File: src/rtl/frame_scrambler_tx.sv
// Transmit framer: sends an unscrambled sync word, then PAYLOAD_LEN payload bits
// scrambled with an 8-bit additive LFSR. One output bit per baud strobe, 1-clk latency.
module frame_scrambler_tx #(
    parameter int unsigned SYNC_LEN    = 16,
    parameter logic [31:0] SYNC_WORD   = 32'h0000_EB90,
    parameter int unsigned PAYLOAD_LEN = 64,
    parameter logic [7:0]  LFSR_SEED   = 8'hAA
) (
    input  logic clk,
    input  logic rst,
    input  logic i_start,
    input  logic i_abort,
    input  logic i_bit_en,
    input  logic i_data,
    input  logic i_valid,
    output logic o_ready,
    output logic o_tx_data,
    output logic o_tx_valid,
    output logic o_sync_done,
    output logic o_end_pulse,
    output logic o_underrun,
    output logic o_busy
);
    typedef enum logic [2:0] {
        IDLE    = 3'b001,
        SYNC    = 3'b010,
        PAYLOAD = 3'b100
    } state_t;

    localparam logic [15:0] SYNC_LAST = 16'(SYNC_LEN - 1);
    localparam logic [15:0] PAY_LAST  = 16'(PAYLOAD_LEN - 1);

    state_t      state;
    logic [7:0]  lfsr;
    logic [15:0] cnt;
    logic [4:0]  sync_idx;
    logic        lfsr_fb;

    // cnt never exceeds SYNC_LEN-1 (<=31) while in SYNC, so 5 bits index the word
    assign sync_idx = 5'(SYNC_LEN - 1) - cnt[4:0];
    assign lfsr_fb  = lfsr[0] ^ lfsr[2] ^ lfsr[4] ^ lfsr[7];
    assign o_ready  = (state == PAYLOAD) && i_bit_en;
    assign o_busy   = (state == SYNC) || (state == PAYLOAD);

    always_ff @(posedge clk) begin
        if (rst) begin
            state       <= IDLE;
            lfsr        <= LFSR_SEED;
            cnt         <= '0;
            o_tx_data   <= 1'b0;
            o_tx_valid  <= 1'b0;
            o_sync_done <= 1'b0;
            o_end_pulse <= 1'b0;
            o_underrun  <= 1'b0;
        end else begin
            o_tx_valid  <= 1'b0;
            o_sync_done <= 1'b0;
            o_end_pulse <= 1'b0;
            o_underrun  <= 1'b0;
            case (state)
                IDLE: begin
                    if (i_start) begin
                        lfsr  <= LFSR_SEED;
                        cnt   <= '0;
                        state <= SYNC;
                    end
                end
                SYNC: begin
                    if (i_abort) begin
                        state <= IDLE;
                    end else if (i_bit_en) begin
                        o_tx_data  <= SYNC_WORD[sync_idx];
                        o_tx_valid <= 1'b1;
                        if (cnt == SYNC_LAST) begin
                            o_sync_done <= 1'b1;
                            cnt         <= '0;
                            state       <= PAYLOAD;
                        end else begin
                            cnt <= cnt + 16'd1;
                        end
                    end
                end
                PAYLOAD: begin
                    if (i_abort) begin
                        state <= IDLE;
                    end else if (i_bit_en && i_valid) begin
                        o_tx_data  <= i_data ^ lfsr[7];
                        o_tx_valid <= 1'b1;
                        lfsr       <= {lfsr[6:0], lfsr_fb};
                        if (cnt == PAY_LAST) begin
                            o_end_pulse <= 1'b1;
                            cnt         <= '0;
                            state       <= IDLE;
                        end else begin
                            cnt <= cnt + 16'd1;
                        end
                    end else if (i_bit_en) begin
                        // skipped slot: lfsr and cnt hold so the far-end descrambler stays aligned
                        o_underrun <= 1'b1;
                    end
                end
                default: state <= IDLE;
            endcase
        end
    end
endmodule

File: config.mk
export PLATFORM = asap7
export DESIGN_NAME = frame_scrambler_tx
export DESIGN_NICKNAME = d
export VERILOG_FILES = /design/src/rtl/frame_scrambler_tx.sv
export SDC_FILE = /design/constraint.sdc
export NUM_CORES = 1
export LEC_CHECK = 0
export ABC_AREA = 1
export ABC_CLOCK_PERIOD_IN_PS = 460
export BUFFER_PORTS_ARGS = -buffer_cell BUFx2_ASAP7_75t_R
export CORE_MARGIN = 3
export CORE_UTILIZATION = 27
export CORNER = BC
export DETAILED_ROUTE_END_ITERATION = 6
export GPL_ROUTABILITY_DRIVEN = 0
export HOLD_SLACK_MARGIN = 8.0
export PLACE_DENSITY = 0.51
export SETUP_SLACK_MARGIN = 10.0
export SLEW_MARGIN = 20
export SYNTH_ARGS = -nofsm -noshare
export SYNTH_HDL_FRONTEND = slang
export SYNTH_SLANG_ARGS = --single-unit
File: constraint.sdc
# times in ps, capacitances in fF
create_clock -name clk -period 460 [get_ports clk]
set_input_delay 69 -clock clk [delete_from_list [all_inputs] [get_ports clk]]
set_output_delay 69 -clock clk [all_outputs]
set_load 1 [all_outputs]
==> impl_metrics.py, run 1 <==
metrics = {
    "yosys": {
        "synth-async-reset-ratio": 0,
        "yosys.area_share.simple": 0.406,
        "synth-xor-area-share": 0.0439,
        "synth_fa_ha_area_frac": 0,
        "syn_inst": 277,
        "synth_comb_area_leader": "simple AND/OR/NAND/NOR gates",
        "synthTopCellsByCount": "INVx1, NAND2x1, DFFHQNx1, NOR2x1",
        "ys_ff_latch": 32,
        "avgSynthCellArea_um2": 0.119,
        "syn_nets": 284,
        "ys_seq_area_frac": 0.284,
        "synth_top_area_frac": 0.284,
        "synth.area.top_cells": "DFFHQNx1, NAND2x1, NOR2x1, NAND3x1, INVx1",
        "syn-cell-area_um2": 32.9,
        "yosys.area.top_type": "DFFHQNx1",
        "yosysWarnings": 1,
        "synth.distinct_cells": 30,
        "synth_ff_type": "DFFHQNx1",
        "synth_compound_area_frac": 0.177,
    },
    "clock_network": {
        "cts_tree": "built",
        "worstSkewPairLatency_ps": 42,
        "cts_buffer_depth": 2,
        "clkSinkCount": 32,
        "clock-root-buffer": "BUFx4",
        "cts_made_buffers": 5,
        "clk_pin_slew_ps": 17,
        "holdBufCountCts": 0,
        "h-tree-depth": 2,
        "post_cts_resized": 0,
        "post-cts-setup-buffers": 0,
    },
    "critical_path": {
        "crit_required_ps": 491,
        "critPathMaxFanout": 19,
        "reg2reg_depth": 8,
        "path_depth": 8,
        "cp-start-kind": "flip-flop",
        "endpoint_kind": "flip-flop",
        "cp_slowest_stage_delay_ps": 50,
        "timing.rr.end": "cnt[0]$_SDFFE_PP0P_",
        "cp_top_family": "simple AND/OR/NAND/NOR gates",
        "arrival_ps": 282,
        "critPathKind": "flip-flop to flip-flop",
        "cpMaxStageDelayCell": "DFFHQNx1",
        "crit_chain": "NAND2x1 -> NOR2x2 -> NOR2x1 -> NAND2x1 -> INVx1 -> NOR2x2 -> XOR2x2 -> NOR2x1",
        "r2r_start": "state[1]$_SDFFE_PP0P_",
        "path_buf_inv": 1,
        "r2r_slack_ps": 209,
    },
    "floorplanning": {
        "die_y_um": 17.0,
        "fp.dieArea_um2": 290,
        "io_pins": 14,
        "row_count": 39,
        "initial_core_util": 0.285,
        "core_area_um2": 115,
        "die_x_um": 17.0,
    },
    "route": {
        "drtAntennaViolNets": 0,
        "vias": 2075,
        "drtIter0Drc": 58,
        "vias_per_cell": 5.62,
        "drcViolationCount": 0,
        "wl_per_cell_um": 1.59,
        "drt_wl_total_um": 588,
        "dr.pass1.iters": 4,
    },
    "cells_and_area": {
        "diodes": 0,
        "nNetsFinal": 297,
        "final_cell_area_um2": 36.6,
        "drive_gt1_frac": 0.216,
        "area_delta_synth_final_pct": 11.2,
    },
    "timing": {
        "min_period_over_period": 0.546,
        "fin_crit_ps": 251,
        "hold_viol_final": 0,
        "max_freq_ghz": 3.98,
        "worst_pin_slew_ps": 83.4,
        "holdWs_ps": 42.9,
        "clock_skew_ps": 2.57,
        "tns_ps": 0,
        "grt_setup_unrepaired": "no",
        "slew_violations": 0,
        "relSlewSlack": 0.739,
        "setup_viol": 0,
    },
    "power": {
        "p_leak_nw": 22.0,
        "ir_worst_vdd_mv": 2.14,
        "p_int_uw": 197,
        "powerDensity_nw_per_um2": 7570,
        "p_clk_frac": 0.404,
        "p_sw_frac": 0.289,
        "combPwrFrac": 0.184,
        "netSwitchingPower_uw": 80.2,
        "seq_power_share": 0.412,
    },
    "hold_path": {
        "hp-class": "primary input to flip-flop",
        "min_from": "i_valid",
        "min_to": "o_underrun$_SDFF_PP0_",
        "hold_path_depth": 3,
    },
    "job": {
        "max_cap_violations": 0,
    },
    "placement": {
        "post_dp_cell_area_um2": 35.3,
        "port_buffers": 13,
        "dp_hpwl_um": 447,
    },
    "global_routing": {
        "grt_max_degree": 20,
        "grt_pass1_vias": 1985,
        "grt_util_all_layers": 0.0255,
        "grt_pass1_wl_um": 957,
        "grt.overflow.total": 0,
    },
    "outcome": {
        "status": "complete, no violations",
    },
}
## power groups by stage
stage | Combinational (mW) | Clock [mW] | Sequential (mW)
finish | 0.0510 | 0.112 | 0.114
global route | 0.0542 | 0.116 | 0.114
CTS | 0.0517 | 0.114 | 0.114
detailed placement | 0.0516 | 0 | 0.118
global placement | 0.0515 | 0 | 0.118
floorplan | 0.0489 | 0 | 0.118
## worst max-delay path by stage
stage          slack [ps]             startpoint                    to
2_1_floorplan         237                i_abort  lfsr[1]$_SDFFE_PP1P_
3_3_place_gp          203               i_bit_en   cnt[3]$_SDFFE_PP0P_
3_5_place_dp          200               i_bit_en   cnt[1]$_SDFFE_PP0P_
4_1_cts               206  state[1]$_SDFFE_PP0P_               o_ready
5_1_grt               195  state[1]$_SDFFE_PP0P_   cnt[0]$_SDFFE_PP0P_
6_report              209  state[1]$_SDFFE_PP0P_   cnt[0]$_SDFFE_PP0P_
## logic make-up after synthesis
group,Yosys count
buffers and inverters,55
DFF,32
and+or+nand+nor,128
AOI/OAI and AO/OA,53
xor gates and xnor gates,9
## cells in the final DEF, fill, tap and decap left out
cell and count:
BUFx12 1, NAND2x2 3, INVx4 1, BUFx24 1, AND5x1 1, NAND3x2 1
NOR2x1 32, AND4x1 2, XOR2x2 7, OR4x1 4, INVx3 1, AOI21x1 14
AND2x2 9, AND3x1 1, OA21x2 10, OAI21x1 16, INVx1 47, NOR3x1 3
XNOR2x2 2, NOR2x2 5, BUFx2 13, AOI211x1 1, DFFHQNx1 32, OR2x2 3
OA211x2 1, AO21x1 10, OR3x1 1, NAND2x1 47, AOI22x1 1, BUFx4 5
NAND3x1 16
## layout make-up
type / instances / area [um^2]
Inverter: 48 / 2.14
Timing Repair Buffer: 13 / 0.948
Multi-Input combinational cell: 190 / 20.6
Sequential cell: 32 / 9.33
Clock buffer: 7 / 1.18
Tap cell: 78 / 2.27
Fill cell: 567 / 78.8
Clock inverter: 1 / 0.0729
## worst reg2reg max path, stage delays in order (launching register included)
cell,delay [ps]
DFFHQNx1,50
NAND2x1,13
NOR2x2,26
NOR2x1,23
NAND2x1,21
INVx1,18
NOR2x2,37
XOR2x2,44
NOR2x1,7
## routing by layer
| metal | wire length [um] | track usage | share of wire | up-vias |
|---|---|---|---|---|
| M1 | - | - | - | 893 |
| M2 | 281 | 0.0613 | 0.48 | 1129 |
| M3 | 272 | 0.0485 | 0.46 | 43 |
| M4 | 27 | 0.00897 | 0.046 | 10 |
| M5 | 6 | 0.00455 | 0.010 | 0 |
| M6 | 0 | 0 | 0 | 0 |
| M7 | 0 | 0 | 0 | - |
## stage by stage
stage               worst slack (ps)  utilization  cells  total power [mW]
floorplan                        237            -    277             0.167
global placement                 203        0.306    361             0.170
detailed placement               200        0.306    361             0.170
CTS                              206        0.317    369             0.280
global route                     195        0.317    369             0.285
finish                           209        0.317    369             0.277
## sequential cells by signal (all words and copies together) (netlist names)
register     cells
cnt             16
o_tx_valid       1
o_tx_data        1
o_underrun       1
o_end_pulse      1
o_sync_done      1
state            3
lfsr             8
Power figures use the tool's default switching activity.
==> run 2: changes to the inputs <==
ABC_CLOCK_PERIOD_IN_PS = 217   (was 460)
PLACE_DENSITY = 0.52   (was 0.51)
clock period = 217 ps   (was 460 ps; I/O delays follow)
==> run 2 against run 1 <==
Against the previous run: worst setup slack got worse by 190 ps; die area did not move; sequential cell count did not move; sequential power rose by 110%; clock skew fell by 0.21 ps; largest power group is now the clock network; critical path type unchanged.
==> impl_metrics.py, run 2 (synthesis results as in run 1) <==
metrics = {
    "cells_and_area": {
        "largest_reg_flops": 16,
        "fillCellCount": 567,
        "drive_gt1_frac": 0.296,
        "mostFrequentLayoutCell": "INVx1",
        "layout_common_cells": "INVx1, NAND2x1, DFFHQNx1",
        "diodes": 0,
        "largest-register": "cnt",
        "nNetsFinal": 324,
        "fin_util": 0.343,
        "largest_registers": "cnt x16, lfsr x8, state x3",
        "area_delta_synth_final_pct": 20.3,
    },
    "floorplanning": {
        "row_count": 39,
        "io_pins": 14,
        "core_area_um2": 115,
        "die_x_um": 17.0,
        "die_y_um": 17.0,
        "initial_core_util": 0.285,
        "fp.dieArea_um2": 290,
    },
    "critical_path": {
        "timing.rr.end": "cnt[10]$_SDFFE_PP0P_",
        "crit_required_ps": 250,
        "cpMaxStageDelayCell": "DFFHQNx1",
        "endpoint_kind": "flip-flop",
        "cp_slowest_stage_delay_ps": 43,
        "cp_top_family": "simple AND/OR/NAND/NOR gates",
        "arrival_ps": 233,
        "path_buf_inv": 3,
        "reg2reg_depth": 10,
        "critPathMaxFanout": 7,
        "r2r_start": "state[0]$_SDFFE_PP1P_",
        "cp-start-kind": "flip-flop",
        "r2r_slack_ps": 17,
        "crit_chain": "BUFx3 -> NAND2x1 -> NOR2x2 -> BUFx4f -> NAND2x1 -> NAND3x1 -> NOR2x2 -> BUFx4f -> AO21x1 -> AOI21x1",
        "critPathKind": "flip-flop to flip-flop",
    },
    "power": {
        "p_int_uw": 475,
        "p_leak_nw": 25.3,
        "combPwrFrac": 0.222,
        "powerDensity_nw_per_um2": 16700,
        "seq_power_share": 0.362,
        "netSwitchingPower_uw": 188,
        "p_clk_frac": 0.417,
        "ir_worst_vdd_mv": 7.06,
        "p_sw_frac": 0.283,
    },
    "placement": {
        "dp_hpwl_um": 465,
        "port_buffers": 13,
    },
    "timing": {
        "max_freq_ghz": 5.00,
        "grt_setup_unrepaired": "no",
        "worst_pin_slew_ps": 53.9,
        "fin_crit_ps": 200,
        "tns_ps": 0,
        "relSlewSlack": 0.832,
        "setup_viol": 0,
        "slew_violations": 0,
        "clock_skew_ps": 2.36,
        "hold_viol_final": 0,
        "min_period_over_period": 0.922,
    },
    "route": {
        "drtIter0Drc": 29,
        "drcViolationCount": 0,
        "vias_per_cell": 5.47,
        "vias": 2165,
        "drtAntennaViolNets": 0,
        "drt_wl_total_um": 608,
        "dr.pass1.iters": 2,
        "wl_per_cell_um": 1.54,
    },
    "global_routing": {
        "grt.overflow.total": 0,
        "grt_pass1_wl_um": 965,
        "grt_pass1_vias": 2012,
        "grt_max_degree": 14,
        "grt_util_all_layers": 0.0255,
    },
    "clock_network": {
        "clkSinkCount": 32,
        "clock-root-buffer": "BUFx4",
        "cts_buffer_depth": 2,
        "worstSkewPairLatency_ps": 42,
        "cts_made_buffers": 5,
        "cts_tree": "built",
        "clk_pin_slew_ps": 18,
        "h-tree-depth": 2,
    },
    "hold_path": {
        "hold_path_depth": 2,
        "min_from": "rst",
        "min_to": "cnt[4]$_SDFFE_PP0P_",
        "hp-class": "primary input to flip-flop",
    },
    "job": {
        "max_cap_violations": 0,
    },
    "outcome": {
        "status": "complete, no violations",
    },
}
[run 2: cell count changes in the layout (fill, tap and decap cells not counted), sizes merged]
cell,delta
BUF,+27
[run 2: worst max path at each step]
| stage | startpoint | endpoint | slack (ps) | cells past startpoint |
|---|---|---|---|---|
| 6_report | state[0]$_SDFFE_PP1P_ | cnt[10]$_SDFFE_PP0P_ | 17 | 10 |
| 5_1_grt | state[1]$_SDFFE_PP0P_ | cnt[8]$_SDFFE_PP0P_ | 10 | 10 |
| 4_1_cts | state[1]$_SDFFE_PP0P_ | o_ready | 9 | 5 |
| 3_5_place_dp | state[2]$_SDFFE_PP0P_ | cnt[2]$_SDFFE_PP0P_ | 5 | 7 |
| 3_3_place_gp | state[2]$_SDFFE_PP0P_ | cnt[12]$_SDFFE_PP0P_ | 7 | 7 |
| 2_1_floorplan | cnt[0]$_SDFFE_PP0P_ | cnt[10]$_SDFFE_PP0P_ | 11 | 8 |
[run 2: cell type report]
cell class / count / area (um^2) / area share
clock buffer: 7 / 1.39 / 0.0350
multi-input combinational: 190 / 20.8 / 0.526
clock inverter: 1 / 0.102 / 0.00258
sequential: 32 / 9.33 / 0.236
inverter: 48 / 2.16 / 0.0545
tap: 78 / 2.27 / 0.0574
timing repair buffer: 40 / 3.53 / 0.0891
[run 2: repair_timing]
action | in CTS | in global routing
gates resized for setup | 5 | 4
hold buffers | 1 | 0
pin swaps | 3 | 3
gates cloned | 0 | 1
endpoints found under the setup margin | 10 | 9
setup buffers | 5 | 5
endpoints found under the hold margin | 1 | 0
[run 2: stage by stage]
stage	instance area, um^2	setup WS (ps)	total power, mW	hold WS [ps]	std cells
after floorplan	32.9	10.7	0.353	37.6	277
after global placement	36.7	6.55	0.374	45.8	376
after detailed placement	36.7	5.41	0.375	46.2	376
after CTS	39.0	9.03	0.655	11.3	390
after global routing	39.6	9.74	0.679	10.2	396
final	39.6	16.9	0.662	11.7	396
[run 2: power groups by stage]
stage	registers, mW	clock network (mW)	logic (mW)
after global placement	0.249	0	0.125
after floorplan	0.250	0	0.104
after CTS	0.239	0.278	0.138
after global routing	0.239	0.286	0.153
after detailed placement	0.249	0	0.126
final	0.239	0.276	0.147
[run 2: worst reg2reg max path: cells and delay by family (launching register included)]
kind            cells  stage delay, ps
simple gates        5              62
buf+inv             3              56
compound gates      2              29
flops               1              43
[run 2: routing by layer]
layer,up-vias,global-route usage,routed length [um]
M7,-,0,0
M1,947,-,-
M3,40,0.0475,284
M6,0,0,0
M5,0,0.00704,14
M4,13,0.00815,25
M2,1165,0.0612,283
==> run 3: changes to the inputs <==
CELL_PAD_IN_SITES_DETAIL_PLACEMENT = 0   (was default)
CELL_PAD_IN_SITES_GLOBAL_PLACEMENT = 1   (was default)
PLACE_DENSITY = 0.61   (was 0.52)
==> run 3 against run 2 <==
Against the previous run: clock power fell by 14%; cell area rose by 2.8%; critical path depth did not move; non-clock buffer count rose by 7; clock skew rose by 0.91 ps; power fell by 2.2%; global-route usage rose by 0.11 points.
==> impl_metrics.py, run 3 (synthesis results as in run 1) <==
metrics = {
    "outcome": {
        "status": "complete, no violations",
    },
    "clock_network": {
        "clk_pin_slew_ps": 17,
        "cts_buffer_depth": 2,
        "clkSinkCount": 32,
        "cts_tree": "built",
        "h-tree-depth": 2,
        "clock-root-buffer": "BUFx4",
        "worstSkewPairLatency_ps": 43,
        "cts_made_buffers": 5,
    },
    "timing": {
        "grt_setup_unrepaired": "yes",
        "holdWs_ps": 11.2,
        "max_freq_ghz": 4.95,
        "fin_crit_ps": 202,
        "tns_ps": 0,
        "hold_viol_final": 0,
        "worst_pin_slew_ps": 59.6,
        "clock_skew_ps": 3.27,
        "min_period_over_period": 0.930,
        "setup_viol": 0,
        "relSlewSlack": 0.814,
        "slew_violations": 0,
    },
    "route": {
        "vias": 2199,
        "drtAntennaViolNets": 0,
        "vias_per_cell": 5.46,
        "wl_m4_um": 31,
        "drcViolationCount": 0,
        "drt_wl_total_um": 626,
        "wl_per_cell_um": 1.55,
        "dr.pass1.iters": 2,
        "drtIter0Drc": 32,
        "m2Wirelength_um": 301,
        "wl_m3_um": 277,
    },
    "critical_path": {
        "critPathMaxFanout": 5,
        "critPathKind": "flip-flop to flip-flop",
        "path_buf_inv": 3,
        "cp_top_family": "simple AND/OR/NAND/NOR gates",
        "crit_chain": "BUFx3 -> NAND2x1 -> NOR2x2 -> NAND2x2 -> NAND3x2 -> NOR2x2 -> BUFx6f -> BUFx3 -> NAND3x1 -> AOI21x1",
        "cpMaxStageDelayCell": "DFFHQNx1",
        "cp_slowest_stage_delay_ps": 43,
        "arrival_ps": 234,
        "crit_required_ps": 249,
        "cp-start-kind": "flip-flop",
        "endpoint_kind": "flip-flop",
    },
    "power": {
        "powerDensity_nw_per_um2": 15900,
        "netSwitchingPower_uw": 188,
        "seq_power_share": 0.370,
        "p_leak_nw": 26.4,
        "ir_worst_vdd_mv": 4.88,
        "p_int_uw": 460,
        "p_clk_frac": 0.368,
        "p_sw_frac": 0.290,
        "combPwrFrac": 0.263,
    },
    "floorplanning": {
        "die_x_um": 17.0,
        "core_area_um2": 115,
        "initial_core_util": 0.285,
        "die_y_um": 17.0,
        "row_count": 39,
        "fp.dieArea_um2": 290,
        "io_pins": 14,
    },
    "cells_and_area": {
        "largest-register": "cnt",
        "area_delta_synth_final_pct": 23.7,
        "largest_reg_flops": 16,
        "layout_common_cells": "INVx1, NAND2x1, DFFHQNx1",
        "mostFrequentLayoutCell": "INVx1",
        "nNetsFinal": 331,
        "diodes": 0,
        "largest_registers": "cnt x16, lfsr x8, state x3",
        "drive_gt1_frac": 0.332,
    },
    "global_routing": {
        "grt_pass1_vias": 2059,
        "grt_pass1_wl_um": 984,
        "grt_max_degree": 20,
        "grt_util_all_layers": 0.0266,
        "grt.overflow.total": 0,
    },
    "placement": {
        "dp_hpwl_um": 453,
        "port_buffers": 13,
    },
    "hold_path": {
        "hp-class": "primary input to flip-flop",
    },
    "job": {
        "max_cap_violations": 0,
    },
}
-- run 3: changes by cell type in the layout (fill, tap and decap cells not counted), moves of 2 or more --
cell	delta
NOR2x1	-2
NOR2x2	+2
BUFx6f	+3
NAND2x2	+2
NAND2x1	-2
BUFx3	+4
-- run 3: stage by stage --
stage	area (um^2)	setup WS (ps)	cells	power, mW	util
finish	40.7	15.1	403	0.648	0.353
global route	40.7	6.31	403	0.669	0.353
CTS	38.6	11.9	389	0.619	0.335
detailed placement	36.5	3.89	374	0.371	0.317
global placement	36.5	5.31	374	0.372	0.317
floorplan	32.9	10.7	277	0.353	-
-- run 3: power groups by stage --
| stage | logic, mW | registers [mW] | clock network [mW] |
|---|---|---|---|
| after detailed placement | 0.123 | 0.249 | 0 |
| after CTS | 0.138 | 0.240 | 0.242 |
| final | 0.170 | 0.240 | 0.238 |
| after global routing | 0.178 | 0.240 | 0.252 |
| after floorplan | 0.104 | 0.250 | 0 |
| after global placement | 0.123 | 0.249 | 0 |
-- run 3: routing by layer --
metal | GRT usage | up-vias | part of all wire
M6 | 0 | 0 | 0
M5 | 0.00828 | 0 | 0.024
M1 | - | 960 | -
M3 | 0.0453 | 46 | 0.44
M7 | 0 | - | 0
M4 | 0.0101 | 12 | 0.050
M2 | 0.0664 | 1181 | 0.48
-- run 3: repair_timing --
item / CTS / global route
hold endpoints to repair: 1 / 0
cloned: 0 / 3
pin swaps: 2 / 6
setup buffers: 6 / 11
hold buffers: 1 / 0
gates resized for setup: 3 / 20
setup endpoints to repair: 10 / 15
-- run 3: worst paths after layout --
path                     startpoint                     end  slack (ps)  depth (start not counted)
min                         i_start   state[1]$_SDFFE_PP0P_          11                          3
max reg2reg   state[1]$_SDFFE_PP0P_    cnt[14]$_SDFFE_PP0P_          15                         10
max           state[1]$_SDFFE_PP0P_    cnt[14]$_SDFFE_PP0P_          15                         10
min reg2reg  o_tx_data$_SDFFE_PP0P_  o_tx_data$_SDFFE_PP0P_          46                          3
-- run 3: cell type report --
| type | count | area, um^2 |
|---|---|---|
| tap | 78 | 2.27 |
| timing repair buffer | 47 | 4.46 |
| clock inverter | 1 | 0.0729 |
| sequential | 32 | 9.35 |
| fill | 541 | 74.7 |
| multi-input combinational | 190 | 21.2 |
| clock buffer | 7 | 1.18 |
| inverter | 48 | 2.17 |
-- run 3: tightest hold or removal path: stages --
cell     delay [ps]
BUFx2            12
NAND2x1          13
AOI21x1           9
